===== src/rtl/aduna_seriala_if.sv =====
// Handshake and operand/result bundle for the digit-serial adder/subtractor.
// The master side issues operations; the slave side (the adder) returns results.
interface aduna_seriala_if #(
  parameter int unsigned WIDTH = 8
) ();

  // Request side, sampled by the adder only on an accepting start edge.
  logic             start;
  logic             sub;
  logic [WIDTH-1:0] x;
  logic [WIDTH-1:0] y;

  // Status and the last completed result.
  logic             busy;
  logic             done;
  logic [WIDTH-1:0] s;
  logic             c_out;
  logic             ovf;

  modport master (
    output start, sub, x, y,
    input  busy, done, s, c_out, ovf
  );

  modport slave (
    input  start, sub, x, y,
    output busy, done, s, c_out, ovf
  );

endinterface


===== src/rtl/aduna_seriala.sv =====
// Digit-serial adder/subtractor: adds DIGIT bits per clock, LSB first, over
// WIDTH/DIGIT cycles. Results are published only when an operation completes,
// so s/c_out/ovf always show the last finished operation.
module aduna_seriala #(
  parameter int unsigned WIDTH = 8,
  parameter int unsigned DIGIT = 1
) (
  input logic              clk,
  input logic              rst_n,
  aduna_seriala_if.slave   bus
);

  // Reject illegal configurations at elaboration time.
  if (WIDTH < 2 || WIDTH > 64) begin : g_bad_width
    $error("aduna_seriala: WIDTH must be in 2..64");
  end
  if ((DIGIT == 0) ? 1'b1 : ((WIDTH % DIGIT) != 0)) begin : g_bad_digit
    $error("aduna_seriala: DIGIT must divide WIDTH exactly");
  end

  localparam int unsigned NumCyc = WIDTH / DIGIT;
  // Wide enough to hold NumCyc itself, so the counter never wraps mid-operation.
  localparam int unsigned CntW   = $clog2(NumCyc + 1);

  typedef enum logic [1:0] {
    StIdle,
    StRun,
    StDone
  } state_e;

  state_e           state_q, state_d;
  logic [WIDTH-1:0] a_q, a_d;        // remaining x digits, consumed from bit 0
  logic [WIDTH-1:0] b_q, b_d;        // remaining (possibly inverted) y digits
  logic [WIDTH-1:0] acc_q, acc_d;    // partial sum, filled from the top down
  logic             carry_q, carry_d;
  logic [CntW-1:0]  cnt_q, cnt_d;
  logic [WIDTH-1:0] s_q, s_d;
  logic             c_out_q, c_out_d;
  logic             ovf_q, ovf_d;

  logic [DIGIT:0]   dig_sum;
  logic             msb_cin;
  logic             last_digit;
  logic [WIDTH-1:0] acc_shift;

  // One DIGIT-wide slice of the ripple adder; bit DIGIT is the carry out.
  assign dig_sum = {1'b0, a_q[DIGIT-1:0]} + {1'b0, b_q[DIGIT-1:0]}
                 + {{DIGIT{1'b0}}, carry_q};

  // Carry into the top bit of this digit, recovered from its sum bit.
  assign msb_cin = a_q[DIGIT-1] ^ b_q[DIGIT-1] ^ dig_sum[DIGIT-1];

  assign last_digit = (cnt_q == CntW'(NumCyc - 1));

  // New digit enters at the top; after NumCyc shifts the LSB digit sits at bit 0.
  assign acc_shift = (acc_q >> DIGIT) | (WIDTH'(dig_sum[DIGIT-1:0]) << (WIDTH - DIGIT));

  // Next-state and datapath update; every register holds unless told otherwise.
  always_comb begin
    state_d = state_q;
    a_d     = a_q;
    b_d     = b_q;
    acc_d   = acc_q;
    carry_d = carry_q;
    cnt_d   = cnt_q;
    s_d     = s_q;
    c_out_d = c_out_q;
    ovf_d   = ovf_q;

    case (state_q)
      StIdle, StDone: begin
        if (bus.start) begin
          // Subtraction is x + ~y + 1: invert y and seed the carry with 1.
          a_d     = bus.x;
          b_d     = bus.sub ? ~bus.y : bus.y;
          carry_d = bus.sub;
          acc_d   = '0;
          cnt_d   = '0;
          state_d = StRun;
        end else begin
          state_d = StIdle;
        end
      end

      StRun: begin
        // start is deliberately not looked at here.
        a_d     = a_q >> DIGIT;
        b_d     = b_q >> DIGIT;
        acc_d   = acc_shift;
        carry_d = dig_sum[DIGIT];
        cnt_d   = cnt_q + CntW'(1);
        if (last_digit) begin
          s_d     = acc_shift;
          c_out_d = dig_sum[DIGIT];
          ovf_d   = dig_sum[DIGIT] ^ msb_cin;
          state_d = StDone;
        end
      end

      default: begin
        state_d = StIdle;
      end
    endcase
  end

  // State and datapath registers with asynchronous active-low reset.
  always_ff @(posedge clk or negedge rst_n) begin
    if (!rst_n) begin
      state_q <= StIdle;
      a_q     <= '0;
      b_q     <= '0;
      acc_q   <= '0;
      carry_q <= 1'b0;
      cnt_q   <= '0;
      s_q     <= '0;
      c_out_q <= 1'b0;
      ovf_q   <= 1'b0;
    end else begin
      state_q <= state_d;
      a_q     <= a_d;
      b_q     <= b_d;
      acc_q   <= acc_d;
      carry_q <= carry_d;
      cnt_q   <= cnt_d;
      s_q     <= s_d;
      c_out_q <= c_out_d;
      ovf_q   <= ovf_d;
    end
  end

  // Status is decoded straight from the state so reset clears it without a clock.
  always_comb begin
    bus.busy  = (state_q == StRun);
    bus.done  = (state_q == StDone);
    bus.s     = s_q;
    bus.c_out = c_out_q;
    bus.ovf   = ovf_q;
  end

endmodule


===== src/flat_wrapper.sv =====
// flat-port wrapper written by rule: the top's interface ports become plain ports
module aduna_seriala_flat 
#(
  parameter int unsigned WIDTH = 8,
  parameter int unsigned DIGIT = 1
)
  (clk, rst_n, bus_start, bus_sub, bus_x, bus_y, bus_busy, bus_done, bus_s, bus_c_out, bus_ovf);
  aduna_seriala_if #(.WIDTH(WIDTH)) bus_i ();
  input logic clk;
  input logic rst_n;
  input wire logic [$bits(bus_i.start)-1:0] bus_start;
  input wire logic [$bits(bus_i.sub)-1:0] bus_sub;
  input wire logic [$bits(bus_i.x)-1:0] bus_x;
  input wire logic [$bits(bus_i.y)-1:0] bus_y;
  output wire logic [$bits(bus_i.busy)-1:0] bus_busy;
  output wire logic [$bits(bus_i.done)-1:0] bus_done;
  output wire logic [$bits(bus_i.s)-1:0] bus_s;
  output wire logic [$bits(bus_i.c_out)-1:0] bus_c_out;
  output wire logic [$bits(bus_i.ovf)-1:0] bus_ovf;
  assign bus_i.start = bus_start;
  assign bus_i.sub = bus_sub;
  assign bus_i.x = bus_x;
  assign bus_i.y = bus_y;
  assign bus_busy = bus_i.busy;
  assign bus_done = bus_i.done;
  assign bus_s = bus_i.s;
  assign bus_c_out = bus_i.c_out;
  assign bus_ovf = bus_i.ovf;
  aduna_seriala #(.WIDTH(WIDTH), .DIGIT(DIGIT)) u_core (.clk(clk), .rst_n(rst_n), .bus(bus_i));
endmodule

===== config.mk =====
export PLATFORM = ihp-sg13g2
export DESIGN_NAME = aduna_seriala_flat
export DESIGN_NICKNAME = d
export VERILOG_FILES = /design/src/rtl/aduna_seriala_if.sv /design/src/rtl/aduna_seriala.sv /design/src/flat_wrapper.sv
export SDC_FILE = /design/constraint.sdc
export NUM_CORES = 1
export LEC_CHECK = 0
export BUFFER_PORTS_ARGS = -buffer_cell sg13g2_buf_2
export CAP_MARGIN = 20
export CORE_MARGIN = 18
export CORE_UTILIZATION = 55
export DETAILED_ROUTE_END_ITERATION = 6
export GPL_TIMING_DRIVEN = 0
export MAX_ROUTING_LAYER = Metal4
export PLACE_DENSITY = 0.81
export SLEW_MARGIN = 20
export SYNTH_ARGS = -nofsm -noshare
export SYNTH_HDL_FRONTEND = slang
export SYNTH_SLANG_ARGS = --single-unit

===== constraint.sdc =====
create_clock -name clk -period 1.45 [get_ports clk]
set_clock_uncertainty 0.15 [all_clocks]
set_input_delay 0.0725 -clock clk [delete_from_list [all_inputs] [get_ports clk]]
set_output_delay 0.0725 -clock clk [all_outputs]
set_load 0.005 [all_outputs]

==> results of run 1 <==
==> registers in the layout (all words and copies together), names as in the netlist <==
name              count
u_core.b_q            8
u_core.bus.s          8
u_core.bus.ovf        1
u_core.cnt_q          4
u_core.acc_q          7
u_core.carry_q        1
u_core.state_q        2
u_core.bus.c_out      1
u_core.a_q            8
==> cell usage in the layout, fill, tap and decap left out, types with 2 or more instances in the layout <==
cell and instances:
dlygate4sd3_1 19, xor2_1 7, buf_1 19, nand3_1 8
nand2b_1 3, dfrbpq_1 40, a21o_1 3, xnor2_1 3
and2_1 2, nand2_1 9, buf_4 10, mux2_1 12
buf_2 37, nor2b_1 2, a22oi_1 14, o21ai_1 27
inv_1 20
==> routing by layer <==
| metal | wire length [µm] | share of wire (%) | global-route usage, % |
|---|---|---|---|
| Metal2 | 3200 | 57 | 17.5 |
| Metal3 | 2280 | 41 | 9.27 |
| Metal4 | 120 | 2.1 | 0 |
| Metal5 | 0 | 0 | - |
==> critical path: stages (launching register included) <==
cell and delay (ns):
dfrbpq_1 0.19, nand2b_1 0.08, buf_4 0.09, buf_2 0.12, inv_1 0.10, a22oi_1 0.11
o21ai_1 0.05, dlygate4sd3_1 0.37
==> timing repair <==
| action | CTS | global route |
|---|---|---|
| resized for setup | 2 | 1 |
| hold endpoints to repair | 18 | 0 |
| setup endpoints to repair | 9 | 14 |
| pin swaps | 0 | 1 |
| hold buffers | 19 | 0 |
==> kinds of logic after synthesis <==
group / after synthesis
AOI/OAI and AO/OA: 45
DFF: 40
and+or+nand+nor: 30
buffers and inverters: 30
muxes: 12
xor gates and xnor gates: 10
==> stage by stage <==
step                total power [mW]  area (µm²)
detailed placement              3.38        3650
floorplan                       2.99        3250
finish                          3.88        4100
global route                    4.08        4100
global placement                3.27        3520
CTS                             3.89        4100
==> report_power, final <==
group	switching [mW]	internal [mW]
registers	0.195	2.17
logic	0.520	0.544
clock network	0.226	0.227
==> path summary, 6_finish.rpt <==
kind	from	to	slack (ns)	cells after the start
setup / recovery	u_core.state_q[1]	u_core.a_q[0]	0.07	7
hold / removal	bus_start	u_core.state_q[0]	0.01	4
setup reg to reg	u_core.state_q[1]	u_core.a_q[0]	0.07	7
hold reg to reg	u_core.acc_q[1]	u_core.acc_q[1]	0.15	2
max in group asynchronous	rst_n	u_core.b_q[7]	0.45	4
min in group asynchronous	rst_n	u_core.bus.s[2]	0.35	3
==> cell type report <==
type                    count  area (µm²)
flip-flops and latches     40        1960
fillers                   260        1670
multi-input cells          97        1080
repair buffers             67         719
clock buffers               9         131
inverters                  20         109
plain buffers              10         103
==> results.sh, run 1 <==
export IMPL_cts_tree="done"
export IMPL_track_usage_pct=8.95
export IMPL_worstSetupStartpointType="flop"
export IMPL_critPathArrivalTime_ns=1.33
export IMPL_fin_nets=265
export IMPL_p_leak_nw=133
export IMPL_fp_dieH_um=113
export IMPL_htreeDepth=3
export IMPL_pre_cts_ws_ns=-0.0531
export IMPL_rsz0062_at_grt="no"
export IMPL_root_buffer="buf_4"
export IMPL_fp_dieArea_um2=12700
export IMPL_grt_pass1_wl_um=8990
export IMPL_antenna_cells=0
export IMPL_period_minus_slack_ns=1.38
export IMPL_drt_pass1_iterations=4
export IMPL_grt_max_degree=9
export IMPL_power_density_nw_per_um2=946
export IMPL_ys_seq_area_share_pct=60.3
export IMPL_viasPerCell=5.86
export IMPL_syn_to_final_growth_pct=26.1
export IMPL_numPlacedInstances=215
export IMPL_avgSynthCellArea_um2=19.5
export IMPL_synth_cells=167
export IMPL_wl_um=5600
export IMPL_ir_worst_vdd_uv=9340
export IMPL_drv_fanout=0
export IMPL_max_freq_mhz=727
export IMPL_antenna_found_initial=0
export IMPL_cts_reportedPaths_clkPinSlew_ns=0.04
export IMPL_gp_congestion=0.590
export IMPL_layout_setup_ws_ns=0.0743
export IMPL_syn_cell_area_um2=3250
export IMPL_vias=1425
export IMPL_yosys_area_top_type="dfrbpq_1"
export IMPL_layout_cells_non_filler=243
export IMPL_hpwl_um=4190
export IMPL_cp_end_kind="flop"
export IMPL_netlist_top_cells_count="dfrbpq_1 (40), o21ai_1 (27), inv_1 (20)"
export IMPL_cp_required_ns=1.40
export IMPL_fin_tns_setup_ns=0
export IMPL_drt_initial_drc_count=60
export IMPL_synth_cell_types=24
export IMPL_die_w_um=113
export IMPL_cts_buffer_depth=2
export IMPL_synthMuxAreaShare_pct=6.70
export IMPL_synthXorXnorAreaFrac_pct=4.47
export IMPL_fin_util_pct=71.1
export IMPL_grt_pass1_vias=1528
export IMPL_synth_comb_area_leader="compound AO/OA/AOI/OAI gates"
export IMPL_core_area_um2=5770
export IMPL_final_setup_viol_count=0
export IMPL_drive_gt1_share_pct=20.6
export IMPL_synthTopCellsByArea="dfrbpq_1 (60%), o21ai_1 (7.5%), mux2_1 (6.7%)"
export IMPL_synth_top_flop_cell="dfrbpq_1"
export IMPL_io_buffer_count=30
export IMPL_report_final_slew_viol_count=0
export IMPL_path_max_fanout=8
export IMPL_status="complete, no violations"
export IMPL_synth_compound_area_share_pct=13.7
export IMPL_tap_cells=0
export IMPL_synth_net_count=187
export IMPL_yosysTopAreaCellShare_pct=60.3
export IMPL_ioPinCount=32
export IMPL_initial_core_util_pct=56.4
export IMPL_maxCapViolations=0
export IMPL_yosysWarnings=1
export IMPL_drtAntennaViolNets=0
export IMPL_core_rowCount=20
export IMPL_worst_pin_slew_ns=0.237
export IMPL_cts_buffers=9
export IMPL_yosys_area_share_simple_pct=8.37
export IMPL_synth_seq_cells=40
export IMPL_insertion_delay_ns=0.22
export IMPL_wl_per_cell_um=23.0
export IMPL_critPathKind="flop to flop"
export IMPL_cts_sinks=40
export IMPL_cts_setup_buffers=0
export IMPL_finalCritPeriodShare_pct=94.9
export IMPL_slew_headroom_pct=90.5
export IMPL_fin_hold_ws_ns=0.0147
export IMPL_hold_violations=0
export IMPL_grt_overflow_total=0
export IMPL_hp_class="input pin to flop"
export IMPL_synth_most_common_cell="dfrbpq_1"
export IMPL_drc=0
(Power assumes the default switching activity.)
==> run 2: changes to the inputs <==
--- a/config.mk
+++ b/config.mk
@@ -7,8 +7,10 @@
 export LEC_CHECK = 0
 export BUFFER_PORTS_ARGS = -buffer_cell sg13g2_buf_2
 export CAP_MARGIN = 20
+export CORE_ASPECT_RATIO = 1.4
 export CORE_MARGIN = 18
 export CORE_UTILIZATION = 55
+export CTS_CLUSTER_DIAMETER = 60
 export DETAILED_ROUTE_END_ITERATION = 6
 export GPL_TIMING_DRIVEN = 0
 export MAX_ROUTING_LAYER = Metal4
==> run 2 against run 1 <==
Effect of this change: clock power increased by 0.9%; final cell count shrank 0.41%; wire length up 3.1%; sequential share of layout area increased by 0.11 points; combinational power about the same; total power up 0.35%; setup slack is essentially flat; maximum frequency is essentially flat; count of clock-buffer cells in the layout did not move; design area is 0.22% lower; register-to-register slack is essentially flat; critical endpoint is now u_core.bus.s[6].
==> results.sh, run 2 (synthesized netlist as in run 1, its figures left out) <==
export IMPL_status="complete, no violations"
export IMPL_cts_sinks=40
export IMPL_internal_power_mw=2.95
export IMPL_die_w_um=101
export IMPL_cts_buffer_depth=2
export IMPL_regArea_um2=1960
export IMPL_vias=1460
export IMPL_worstSetupStartpointType="flop"
export IMPL_ioPinCount=32
export IMPL_path_max_fanout=8
export IMPL_root_buffer="buf_4"
export IMPL_max_freq_mhz=727
export IMPL_fin_tns_setup_ns=0
export IMPL_hpwl_um=4260
export IMPL_viasPerCell=6.03
export IMPL_cp_common_cell="buf_2"
export IMPL_grt_pass1_vias=1521
export IMPL_drt_initial_drc_count=62
export IMPL_maxCapViolations=0
export IMPL_wl_per_cell_um=23.9
export IMPL_multi_input_area_um2=1080
export IMPL_fin_util_pct=73.2
export IMPL_layout_setup_ws_ns=0.0747
export IMPL_fillCellCount=237
export IMPL_p_total_mw=3.89
export IMPL_use_metal2_pct=19.6
export IMPL_p_leak_nw=126
export IMPL_pwr_share_comb_pct=27.6
export IMPL_cp_end_kind="flop"
export IMPL_track_usage_pct=9.47
export IMPL_report_final_slew_viol_count=0
export IMPL_grtUsagemetal3_pct=9.00
export IMPL_antenna_found_initial=0
export IMPL_seqPwrFrac_pct=60.6
export IMPL_fp_dieArea_um2=12800
export IMPL_tap_cells=0
export IMPL_cts_tree="done"
export IMPL_drc=0
export IMPL_critPathArrivalTime_ns=1.32
export IMPL_fp_dieH_um=127
export IMPL_drt_pass1_iterations=4
export IMPL_core_area_um2=5590
export IMPL_grt_overflow_total=0
export IMPL_antenna_cells=0
export IMPL_final_setup_viol_count=0
export IMPL_clock_power_share_pct=11.7
export IMPL_drtAntennaViolNets=0
export IMPL_cts_buffers=9
export IMPL_crit_buf_inv=4
export IMPL_fin_nets=264
export IMPL_core_rowCount=23
export IMPL_htreeDepth=3
export IMPL_critPathKind="flop to flop"
export IMPL_path_delay_family="buffers and inverters"
export IMPL_initial_core_util_pct=58.1
export IMPL_switching_power_uw=947
export IMPL_layout_common_cells="buf_2 (40), dfrbpq_1 (40), o21ai_1 (27)"
export IMPL_hold_violations=0
export IMPL_pre_cts_ws_ns=-0.111
export IMPL_drv_fanout=0
export IMPL_wl_um=5780
export IMPL_rsz0062_at_grt="no"
export IMPL_drive_gt1_share_pct=22.3
export IMPL_cp_required_ns=1.40
export IMPL_crit_path_top_delay_cell="dfrbpq_1"
export IMPL_wl_metal4_um=249
export IMPL_insertion_delay_ns=0.22
export IMPL_fin_hold_ws_ns=0.0198
export IMPL_finalCritPeriodShare_pct=94.8
export IMPL_ir_worst_vdd_uv=6140
export IMPL_max_stage_delay_ns=0.22
export IMPL_sw_frac_of_total_pct=24.3
export IMPL_worstPathCellList="nand2b_1 -> buf_4 -> buf_2 -> nor3_2 -> buf_8 -> buf_2 -> mux2_1"
export IMPL_grt_max_degree=9
export IMPL_power_density_nw_per_um2=952
export IMPL_wl_metal2_um=3270
export IMPL_slew_headroom_pct=90.6
export IMPL_period_minus_slack_ns=1.38
export IMPL_grtUsagemetal4_pct=0
export IMPL_io_buffer_count=30
export IMPL_hp_class="input pin to flop"
export IMPL_dr_wl_metal3_um=2260
export IMPL_worst_pin_slew_ns=0.236
export IMPL_cts_reportedPaths_clkPinSlew_ns=0.04
export IMPL_grt_pass1_wl_um=9490
export IMPL_grt_busiest_layer="Metal2"
export IMPL_gp_congestion=0.590
export IMPL_syn_to_final_growth_pct=25.8
## run 2: cell types whose count changed in the layout (fill, tap and decap cells not counted)
cell	previous run	this run
inv_1	20	19
inv_2	0	1
dlygate4sd3_1	19	18
buf_2	37	40
buf_1	19	16
## run 2: area by class of cell
class                      instances  share of cell area [%]
buffer                            10                    2.53
clock buffer                       9                    3.19
inverter                          20                    2.71
multi-input combinational         97                    26.4
sequential                        40                    47.9
timing repair buffer              66                    17.3
## run 2: path summary, 6_finish.rpt
path                                   startpoint              end  slack [ns]  cells after the start
worst min register to register      u_core.a_q[7]    u_core.a_q[7]        0.15                      2
max in group asynchronous                   rst_n    u_core.b_q[2]        0.78                      3
worst max register to register  u_core.state_q[0]  u_core.bus.s[6]        0.07                      7
worst max-delay path            u_core.state_q[0]  u_core.bus.s[6]        0.07                      7
min in group asynchronous                   rst_n   u_core.carry_q        0.06                      2
worst min-delay path                     bus_y[0]    u_core.b_q[0]        0.02                      4
## run 2: through the flow
stage,area (µm²),cells
after floorplan,3250,167
after global placement,3520,197
after detailed placement,3650,214
after CTS,4080,241
after global routing,4090,242
final,4090,242
## run 2: timing repair
item | CTS | global route
pin swaps | 1 | 1
gates resized for setup | 3 | 4
setup endpoints to repair | 10 | 17
endpoints found under the hold margin | 17 | 0
hold buffers | 18 | 0
setup buffers | 0 | 1
## run 2: per-layer routing
metal / up-vias / part of all wire [%]
Metal2: 670 / 57
Metal1: 749 / -
Metal3: 41 / 39
Metal5: - / 0
Metal4: 0 / 4.3
## run 2: worst min-delay path, delay by kind of cell
kind / cells / cell delay (ns)
AO/OA/AOI/OAI: 2 / 0.17
buffers and inverters: 1 / 0.05
XOR/XNOR: 1 / 0.05
## run 2: power by group through the flow
stage / clock network (mW) / registers [mW] / logic (mW)
detailed placement: 0 / 2.38 / 0.998
CTS: 0.462 / 2.36 / 1.06
floorplan: 0 / 2.33 / 0.659
global route: 0.506 / 2.40 / 1.19
global placement: 0 / 2.35 / 0.909
finish: 0.457 / 2.36 / 1.08
==> run 3: changes to the inputs <==
--- a/config.mk
+++ b/config.mk
@@ -9,12 +9,11 @@
 export CAP_MARGIN = 20
 export CORE_ASPECT_RATIO = 1.4
 export CORE_MARGIN = 18
-export CORE_UTILIZATION = 55
+export CORE_UTILIZATION = 59
 export CTS_CLUSTER_DIAMETER = 60
 export DETAILED_ROUTE_END_ITERATION = 6
 export GPL_TIMING_DRIVEN = 0
-export MAX_ROUTING_LAYER = Metal4
-export PLACE_DENSITY = 0.81
+export PLACE_DENSITY = 0.86
 export SLEW_MARGIN = 20
 export SYNTH_ARGS = -nofsm -noshare
 export SYNTH_HDL_FRONTEND = slang
==> constraint.sdc (replaced) <==
create_clock -name clk -period 1.6 [get_ports clk]
set_clock_uncertainty 0.15 [all_clocks]
set_input_delay 0.08 -clock clk [delete_from_list [all_inputs] [get_ports clk]]
set_output_delay 0.08 -clock clk [all_outputs]
set_load 0.005 [all_outputs]
==> run 3 against run 2 <==
Effect of this change: global-route usage decreased by 2.2 points; sequential share of layout area is 0.19 points higher; critical endpoint is now u_core.a_q[0]; wire length increased by 5.1%; register-to-register slack improved by 0.02 ns.
==> results.sh, run 3 (synthesized netlist as in run 1, its figures left out) <==
export IMPL_status="complete, no violations"
export IMPL_slew_headroom_pct=90.0
export IMPL_critPathArrivalTime_ns=1.47
export IMPL_path_delay_family="buffers and inverters"
export IMPL_antenna_found_initial=0
export IMPL_fin_util_pct=78.5
export IMPL_pre_cts_ws_ns=0.0547
export IMPL_maxCapViolations=0
export IMPL_fp_dieH_um=124
export IMPL_regArea_um2=1960
export IMPL_track_usage_pct=7.25
export IMPL_p_leak_nw=101
export IMPL_die_w_um=98.7
export IMPL_drv_fanout=0
export IMPL_min_from="bus_start"
export IMPL_worstSetupStartpointType="flop"
export IMPL_drt_pass1_iterations=4
export IMPL_core_rowCount=22
export IMPL_htreeDepth=3
export IMPL_ir_worst_vdd_uv=7840
export IMPL_mostFrequentLayoutCell="dfrbpq_1"
export IMPL_crit_buf_inv=4
export IMPL_antenna_cells=0
export IMPL_worstPathCellList="nand2b_1 -> buf_4 -> buf_1 -> inv_1 -> a22oi_1 -> o21ai_1 -> dlygate4sd3_1"
export IMPL_cts_setup_buffers=0
export IMPL_multi_input_area_um2=1080
export IMPL_reg2reg_from="u_core.state_q[0]"
export IMPL_cp_end_kind="flop"
export IMPL_wl_per_cell_um=25.2
export IMPL_io_buffer_count=30
export IMPL_tap_cells=0
export IMPL_fp_dieArea_um2=12200
export IMPL_cts_tree="done"
export IMPL_cts_reportedPaths_clkPinSlew_ns=0.04
export IMPL_report_final_slew_viol_count=0
export IMPL_drtAntennaViolNets=0
export IMPL_root_buffer="buf_4"
export IMPL_cp_required_ns=1.56
export IMPL_syn_to_final_growth_pct=25.3
export IMPL_cts_sinks=40
export IMPL_core_area_um2=5190
export IMPL_hp_class="input pin to flop"
export IMPL_viasPerCell=6.23
export IMPL_period_minus_slack_ns=1.51
export IMPL_insertion_delay_ns=0.23
export IMPL_finalCritPeriodShare_pct=94.3
export IMPL_hold_violations=0
export IMPL_worst_pin_slew_ns=0.251
export IMPL_grt_pass1_vias=1531
export IMPL_layout_setup_ws_ns=0.0906
export IMPL_final_setup_viol_count=0
export IMPL_grt_max_degree=9
export IMPL_power_density_nw_per_um2=867
export IMPL_hpwl_um=4410
export IMPL_drc=0
export IMPL_drt_initial_drc_count=120
export IMPL_ioPinCount=32
export IMPL_gp_congestion=0.486
export IMPL_fin_nets=263
export IMPL_grt_overflow_total=0
export IMPL_cts_buffers=9
export IMPL_wl_um=6070
export IMPL_max_freq_mhz=663
export IMPL_crit_path_top_delay_cell="dlygate4sd3_1"
export IMPL_max_stage_delay_ns=0.39
export IMPL_grt_pass1_wl_um=9570
export IMPL_fillCellCount=205
export IMPL_cts_buffer_depth=2
export IMPL_drive_gt1_share_pct=20.3
export IMPL_fin_hold_ws_ns=0.00707
export IMPL_dpl_cell_area_um2=3650
export IMPL_fin_area_um2=4080
export IMPL_vias=1502
export IMPL_critPathKind="flop to flop"
export IMPL_layout_common_cells="dfrbpq_1 (40), buf_2 (36), o21ai_1 (27)"
export IMPL_path_max_fanout=8
export IMPL_initial_core_util_pct=62.7
export IMPL_crit_start="u_core.state_q[0]"
## run 3: cell types whose count changed in the layout (fill, tap and decap cells not counted)
| cell | previous run | this run |
|---|---|---|
| buf_2 | 40 | 36 |
| buf_1 | 16 | 19 |
| inv_1 | 19 | 20 |
| inv_2 | 1 | 0 |
## run 3: worst paths after layout
check | to | slack, ns | cells after the start
setup / recovery | u_core.a_q[0] | 0.09 | 7
setup reg to reg | u_core.a_q[0] | 0.09 | 7
hold / removal | u_core.state_q[0] | 0.007 | 4
hold reg to reg | u_core.acc_q[1] | 0.15 | 2
max in group asynchronous | u_core.acc_q[1] | 0.89 | 3
min in group asynchronous | u_core.b_q[0] | 0.04 | 2
## run 3: metrics by stage
stage          setup TNS (ns)  cells  power, mW
3_3_place_gp                0    197       2.96
2_1_floorplan               0    167       2.71
6_report                    0    241       3.53
4_1_cts                     0    241       3.53
5_1_grt              -0.00420    241       3.71
3_5_place_dp                0    214       3.07
## run 3: metal layers
metal	share of wire, %	routed length [µm]	GRT usage (%)
Metal2	57	3460	20.0
Metal4	6.7	406	1.20
Metal5	0	0	0
Metal3	36	2200	9.06
## run 3: report_power, final
group | internal, mW | switching [mW]
Clock | 0.206 | 0.219
Combinational | 0.488 | 0.478
Sequential | 1.96 | 0.178
Total | 2.66 | 0.875
## run 3: final cells by class
| type | instances | share of cell area (%) |
|---|---|---|
| Sequential cell | 40 | 48.1 |
| Multi-Input combinational cell | 97 | 26.5 |
| Timing Repair Buffer | 65 | 17.0 |
| Clock buffer | 9 | 3.21 |
| Inverter | 20 | 2.67 |
| Buffer | 10 | 2.54 |
## run 3: repair_timing
item,CTS,global route
gates resized for setup,0,2
setup endpoints to repair,0,8
hold buffers,18,0
endpoints found under the hold margin,17,0
## run 3: worst min-delay path, cell delays in order
cell and delay, ns:
buf_2 0.07, nand2b_1 0.06, buf_1 0.09, nand2_1 0.05
